==> src/rtl/tt_um_counter_gen.sv <==
// -----------------------------------------------------------------------------
// tt_um_counter_gen
//   Parametrised up/down counter core with a terminal-count pulse and a
//   square-wave blink output that toggles on every wrap.
//
//   Optional feature macro: CNT_PRESCALE_EN
//     defined     -> a PRESCALE_W-bit prescaler gates the count steps, so the
//                    counter steps once every prescale+1 enabled cycles
//     not defined -> the counter steps on every enabled cycle; the prescale
//                    port is present but has no effect
//
// Ports
//   clk       in   1           clock, all state updates on the rising edge
//   rst_n     in   1           asynchronous active-low reset
//   ena       in   1           count enable (low freezes counter and prescaler)
//   clr       in   1           synchronous clear to 0 (highest priority)
//   load      in   1           synchronous load of load_val
//   load_val  in   WIDTH       value taken on load
//   up_dn     in   1           1 = count up, 0 = count down
//   sat       in   1           1 = saturate at the bound, 0 = wrap
//   prescale  in   PRESCALE_W  prescaler divide value (CNT_PRESCALE_EN only)
//   cnt       out  WIDTH       registered count value
//   tc        out  1           registered one-cycle terminal-count pulse
//   blink     out  1           registered, toggles on every wrap event
// -----------------------------------------------------------------------------
module tt_um_counter_gen #(
   parameter int WIDTH      = 8,
   parameter int PRESCALE_W = 4
) (
   input  logic                  clk,
   input  logic                  rst_n,
   input  logic                  ena,
   input  logic                  clr,
   input  logic                  load,
   input  logic [WIDTH-1:0]      load_val,
   input  logic                  up_dn,
   input  logic                  sat,
   input  logic [PRESCALE_W-1:0] prescale,
   output logic [WIDTH-1:0]      cnt,
   output logic                  tc,
   output logic                  blink
);

   localparam logic [WIDTH-1:0] CNT_MAX  = {WIDTH{1'b1}};
   localparam logic [WIDTH-1:0] CNT_ZERO = {WIDTH{1'b0}};
   localparam logic [WIDTH-1:0] CNT_ONE  = {{(WIDTH-1){1'b0}}, 1'b1};

   logic [WIDTH-1:0] cnt_q, cnt_d;
   logic             tc_q, tc_d;
   logic             blink_q, blink_d;
   logic             tick_s;
   logic             step_s;

`ifdef CNT_PRESCALE_EN
   localparam logic [PRESCALE_W-1:0] PRE_ZERO = {PRESCALE_W{1'b0}};
   localparam logic [PRESCALE_W-1:0] PRE_ONE  = {{(PRESCALE_W-1){1'b0}}, 1'b1};

   logic [PRESCALE_W-1:0] pre_q, pre_d;

   // Prescaler next state: compares against the live prescale value, so a
   // value lowered below the current count lets it run on and wrap around.
   always_comb begin
      tick_s = (pre_q == prescale);
      pre_d  = pre_q;
      if (clr || load) begin
         pre_d = PRE_ZERO;
      end else if (ena) begin
         pre_d = tick_s ? PRE_ZERO : (pre_q + PRE_ONE);
      end else begin
         pre_d = pre_q;
      end
   end

   // Prescaler register.
   always_ff @(posedge clk or negedge rst_n) begin
      if (!rst_n) begin
         pre_q <= PRE_ZERO;
      end else begin
         pre_q <= pre_d;
      end
   end
`else
   // Without the prescaler every enabled cycle is a tick; prescale is folded
   // in only so the port is not left dangling, the OR keeps tick constant.
   assign tick_s = 1'b1 | (&prescale);
`endif

   assign step_s = ena & tick_s & ~clr & ~load;

   // Counter next state: clear beats load beats step; tc defaults low so it
   // can only ever be a single-cycle pulse.
   always_comb begin
      cnt_d   = cnt_q;
      tc_d    = 1'b0;
      blink_d = blink_q;
      if (clr) begin
         cnt_d = CNT_ZERO;
      end else if (load) begin
         cnt_d = load_val;
      end else if (step_s) begin
         if (up_dn) begin
            if (cnt_q != CNT_MAX) begin
               cnt_d = cnt_q + CNT_ONE;
               // Saturating count landing on the top bound.
               tc_d  = sat && (cnt_q == (CNT_MAX - CNT_ONE));
            end else if (!sat) begin
               cnt_d   = CNT_ZERO;
               tc_d    = 1'b1;
               blink_d = ~blink_q;
            end else begin
               cnt_d = cnt_q;
            end
         end else begin
            if (cnt_q != CNT_ZERO) begin
               cnt_d = cnt_q - CNT_ONE;
               // Saturating count landing on the bottom bound.
               tc_d  = sat && (cnt_q == CNT_ONE);
            end else if (!sat) begin
               cnt_d   = CNT_MAX;
               tc_d    = 1'b1;
               blink_d = ~blink_q;
            end else begin
               cnt_d = cnt_q;
            end
         end
      end else begin
         cnt_d = cnt_q;
      end
   end

   // Counter, terminal-count and blink registers.
   always_ff @(posedge clk or negedge rst_n) begin
      if (!rst_n) begin
         cnt_q   <= CNT_ZERO;
         tc_q    <= 1'b0;
         blink_q <= 1'b0;
      end else begin
         cnt_q   <= cnt_d;
         tc_q    <= tc_d;
         blink_q <= blink_d;
      end
   end

   assign cnt   = cnt_q;
   assign tc    = tc_q;
   assign blink = blink_q;

endmodule

==> config.mk <==
export PLATFORM = asap7
export DESIGN_NAME = tt_um_counter_gen
export DESIGN_NICKNAME = d
export VERILOG_FILES = /design/src/rtl/tt_um_counter_gen.sv
export SDC_FILE = /design/constraint.sdc
export NUM_CORES = 1
export LEC_CHECK = 0
export ABC_AREA = 1
export BUFFER_PORTS_ARGS = -buffer_cell BUFx2_ASAP7_75t_R
export CAP_MARGIN = 20
export CORE_MARGIN = 0.75
export CORE_UTILIZATION = 57
export CORNER = BC
export CTS_BUF_LIST = BUFx4_ASAP7_75t_R BUFx8_ASAP7_75t_R
export DETAILED_ROUTE_END_ITERATION = 10
export PLACE_DENSITY = 0.83
export SYNTH_ARGS = -nofsm -noshare
export SYNTH_HDL_FRONTEND = slang
export SYNTH_SLANG_ARGS = --single-unit
export TNS_END_PERCENT = 100
==> constraint.sdc <==
# times in ps, capacitances in fF
create_clock -name clk -period 201 [get_ports clk]
set_clock_uncertainty 5 [all_clocks]
set_input_delay 30.15 -clock clk [delete_from_list [all_inputs] [get_ports clk]]
set_output_delay 30.15 -clock clk [all_outputs]
set_load 0.5 [all_outputs]
# After elaboration in Yosys (flattened, before gate mapping)
# Index checks and enable logic that the tools add are counted.
totals:
  elab_cells: 42
  reg_bits: 10
  in_bits: 19
op_classes:
  n_eq_ne: 7
  n_mux: 19
  bitwise: 5
  add_sub_neg: 2
  n_reduce_logical: 6
ops:
  columns: ["op", "n"]
  rows:
  - ["$mux 8", 8]
  - ["$mux 1", 11]
  - ["$ne 5x4->1 const B", 2]
  - ["$add 8x1->8 const B", 1]
  - ["$eq 8x1->1 const B", 1]
  - ["$eq 8x8->1 const B", 1]
  - ["$ne 8x8->1 const B", 1]
  - ["$reduce_bool 8->1", 1]
  - ["$sub 8x1->8 const B", 1]
  - ["$reduce_and 5->1", 1]
  - ["$ne 2x2->1 const B", 2]
  - ["$not 1->1", 3]
  - ["$reduce_and 3->1", 1]
  - ["$reduce_bool 3->1", 1]
  - ["$and 1x1->1", 2]
  - ["$logic_and 1x1->1", 2]

# Logic depth before layout (Yosys ltp)
logic_depth:
  word_depth: 7
  ltp_mapped: 10

# Worst setup path after synthesis
# OpenSTA, ideal clock, no wires.
synth_timing:
  path_kind: "register -> register"
  from: "register cnt_q[1] (netlist: cnt[1])"
  to: "register cnt_q[5] (netlist: cnt[5])"
  n_path_buf: 0
  arrival_ps: 172.6
  path_slack_ps: 7.9
  setup_ps: 15.5
  stages_incl_launch_ff: 9
  path_cell_list: "DFFASRHQNx1 -> NOR2x2 -> NAND2x2 -> NOR3x2 -> INVx4 -> NAND2x2 -> NOR2x2 -> OAI21x1 -> OAI21x1"
synth_between:
  elab_chain_len: 6
  word_cells_on_any_way: 13
  cone_classes: "2 x add/sub; 3 x eq/ne; 6 x mux; 2 x reduce/logical"
synth_rtl:
  columns: ["element", "line_no", "text"]
  rows:
  - ["from (decl)", "48", "logic [WIDTH-1:0] cnt_q, cnt_d;"]
  - ["from (signal assigned)", "138", "cnt_q <= cnt_d;"]
  - ["$sub 8x1->8 (tied with other cells)", "115", "cnt_d = cnt_q - CNT_ONE;"]
  - ["$mux 8 (on tied branches)", "114, 102", null]
  - ["$mux 8", "101", "if (up_dn) begin"]
  - ["$mux 8", "100", "end else if (step_s) begin"]
  - ["$mux 8", "98", "end else if (load) begin"]
  - ["$mux 8", "96", "if (clr) begin"]
# Parallel ways exist; a longest one is shown, timed or not. The select of a mux whose other input is x is not followed.
# A chain may end at the register's enable or synchronous reset.

# Worst setup path in the final report
layout_timing:
  from: "register cnt_q[3] (netlist: cnt[3])"
  to: "register blink_q (netlist: blink)"
layout_between:
  elab_chain_len: 3
  word_cells_on_any_way: 5
  cone_classes: "3 x eq/ne; 2 x reduce/logical"
layout_rtl:
  columns: ["element", "line_no", "text"]
  rows:
  - ["$ne 8x8->1 / $reduce_bool 8->1 (equally long branches)", "102, 114", null]
  - ["$ne 2x2->1 (no source line)", null, null]
  - ["$reduce_and 5->1 (no source line) *", null, null]
  - ["to (signal assigned)", "140", "blink_q <= blink_d;"]
  - ["to (decl)", "50", "logic blink_q, blink_d;"]
# Mark *: on every way between the ends. The rest lies on a longest branch, timed or not.

==> flow_summary.toml <==
[status]
outcome = "completed"

[clocking]
cts.sinks = 10
clk_pin_slew_ps = 12
cts.repair.resized = 0
cts_buffers = 3
clk_latency_ps = 36
htreeDepth = 1
clk_path_buf_depth = 2
clockRootBuffer = "BUFx4"
cts_tree = "built"

[timing]
maxSlewViolCount = 0
fin_ws_ps = 2.13
max_freq_ghz = 5.03
slew_headroom_pct = 82.3
finalSetupViolCount = 0
period_minus_slack_ps = 199
period_share_pct = 98.9
hold_viol = 0
tightest_slew_ps = 56.8
fin_tns_setup_ps = 0

[layout]
insertedDiodeCount = 0
drive_gt1_share_pct = 43.8
final_nets = 214
areaGrowthSynthToFinish_pct = 29.3

[run]
max_cap_viol_count = 0

[setup_path]
required_ps = 220
arrival_ps = 218
startpoint_type = "flop"
endpoint_kind = "flop"
path_class = "flop to flop"
path_max_fanout = 4
cp_slowest_cell = "DFFASRHQNx1"
crit_chain = "NAND2x2, BUFx3, NOR3x1, NAND2x1, OA21x2, NOR2x1, XOR2x2"
max_stage_delay_ps = 59

[placement]
dp_hpwl_microns = 279
gp_congestion = 0.476
pre_cts_slack_ps = -0.0955
portBuffers = 24

[global_route]
grt_pass1_vias = 1397
grt_max_degree = 11
grt_first_pass_wirelength_microns = 583
grt_usage_pct = 9.30
grt_overflow = 0

[floorplan]
placementRows = 20
start_util_pct = 59.1
die_y_microns = 7.08
die_w_microns = 7.08
io_pins = 29
die_area_sq_um = 50.1
core-area_sq_um = 30.0

[pwr]
p_leak_nw = 13.1
power_density_nw_per_um2 = 14600
peakVddDrop_v = 0.00850

[drt]
drtIter0Drc = 6
totalWireLength_microns = 373
wl_per_cell_microns = 1.59
ant_nets = 0
num_vias = 1404
drc_errors = 0
vias_per_cell = 6.00
firstDrtPassIters = 3

[logic_synthesis]
avgSynthCellArea_sq_um = 0.128
netlist.area_leader.share_pct = 21.4
ys_top_cells_by_area = "DFFASRHQNx1, OAI21x1, NAND3x1"
synth_cell_types = 30
synth-seq-area-share_pct = 21.4
ys_ff_latch = 10
yosys_warnings = 1
syn_area_sq_um = 17.7
synth_top_area_cell = "DFFASRHQNx1"
syn_inst = 139

[min_path]
hp-class = "primary input to asynchronous set/reset pin"
==> Yosys cell counts <==
| cell type | instances |
|---|---|
| DFFASRHQNx1 | 10 |
| BUFx4f | 1 |
| INVx3 | 2 |
| OAI21x1 | 18 |
| INVx4 | 1 |
| NOR2x1 | 10 |
| NOR3x2 | 1 |
| AND3x1 | 4 |
| NAND2x1 | 10 |
| INVx2 | 2 |
| AND4x1 | 1 |
| BUFx3 | 2 |
| OR5x1 | 1 |
| XOR2x2 | 3 |
| AND4x2 | 1 |
| TIEHIx1 | 1 |
| OR2x2 | 1 |
| BUFx6f | 3 |
| NAND3x2 | 3 |
| INVx1 | 18 |
| AND2x2 | 6 |
| NOR2x2 | 5 |
| NAND3x1 | 10 |
| AO21x1 | 5 |
| AOI22x1 | 1 |
| OR3x1 | 1 |
| OA21x2 | 4 |
| NOR3x1 | 2 |
| NAND2x2 | 4 |
| AOI21x1 | 8 |
==> worst max-delay path: cells and delay by family (launching register included) <==
kind | cells | cell delay (ps)
XOR/XNOR | 1 | 25
AND/OR/NAND/NOR | 4 | 61
buffers and inverters | 1 | 17
AO/OA/AOI/OAI | 1 | 18
flip-flops | 1 | 59
==> flip-flops by register name, summed over array words and instances (netlist names) <==
signal  cells
blink       1
cnt         8
tc          1
==> area by class of cell <==
class | count | area, sq um
Multi-Input combinational cell | 99 | 12.0
Fill cell | 143 | 7.09
Timing Repair Buffer | 48 | 3.89
Sequential cell | 10 | 3.79
Tap cell | 40 | 1.17
Inverter | 23 | 1.14
Clock buffer | 4 | 0.481
Tie cell | 10 | 0.437
==> cell families after synthesis <==
group / Yosys count / share of synthesized area (%)
and+or+nand+nor: 60 / 42.5
AOI/OAI and AO/OA: 36 / 22.7
buffers and inverters: 29 / 10.5
DFF: 10 / 21.4
xor gates and xnor gates: 3 / 2.71
other: 1 / 0.247
==> where the power goes <==
part / leakage, nW / internal, mW / switching, mW
registers: 1.08 / 0.0648 / 0.0123
logic: 11.6 / 0.0771 / 0.0930
clock network: 0.381 / 0.0577 / 0.0294
total: 13.1 / 0.200 / 0.135
==> placed cells by master, fill, tap and decap left out, drive strengths merged <==
cell,Yosys,routed
OA21,4,4
OR5,1,1
XOR2,3,3
TIEHI,1,10
AND2,6,6
OAI21,18,18
BUF,6,52
NAND3,13,13
OR2,1,1
NOR2,15,15
AO21,5,5
INV,23,23
NOR3,3,3
AOI22,1,1
NAND2,14,14
AND3,4,4
DFFASRHQN,10,10
OR3,1,1
AOI21,8,8
AND4,2,2
==> layer usage <==
layer / vias to the layer above / GRT usage (%) / wire (microns)
M7: - / 0 / 0
M6: 0 / 0 / 0
M5: 0 / 2.78 / 16
M4: 21 / 2.61 / 36
M3: 92 / 20.6 / 197
M2: 744 / 19.0 / 124
M1: 547 / - / -
==> through the flow <==
| stage | total power, mW | hold WS, ps | util (%) | cells | area [sq um] |
|---|---|---|---|---|---|
| 2_1_floorplan | 0.200 | 8.25 | - | 148 | 18.1 |
| 3_3_place_gp | 0.227 | 29.7 | 70.9 | 217 | 21.3 |
| 4_1_cts | 0.321 | 0.967 | 73.6 | 225 | 22.1 |
| 3_5_place_dp | 0.230 | 29.5 | 70.9 | 217 | 21.3 |
| 5_1_grt | 0.346 | 0.703 | 76.4 | 234 | 22.9 |
| 6_report | 0.334 | 0.255 | 76.4 | 234 | 22.9 |
==> worst paths after layout <==
check,startpoint,end,slack [ps],cells past startpoint
min in group clk,load_val[1],cnt[1],3,3
worst min-delay path,rst_n,cnt[7],0.3,2
worst max-delay path,cnt[3],blink,2,7
worst min register to register,blink,blink,48,2
max in group asynchronous,rst_n,cnt[3],181,2
worst max register to register,cnt[3],blink,2,7
==> what timing repair did <==
item | 4_1_cts | 5_1_grt
pin swaps | 2 | 9
setup buffers | 3 | 9
endpoints found under the setup margin | 3 | 6
hold endpoints to repair | 10 | 0
cloned | 0 | 0
hold buffers | 1 | 0
No activity file was read; power rests on OpenSTA's default activity.
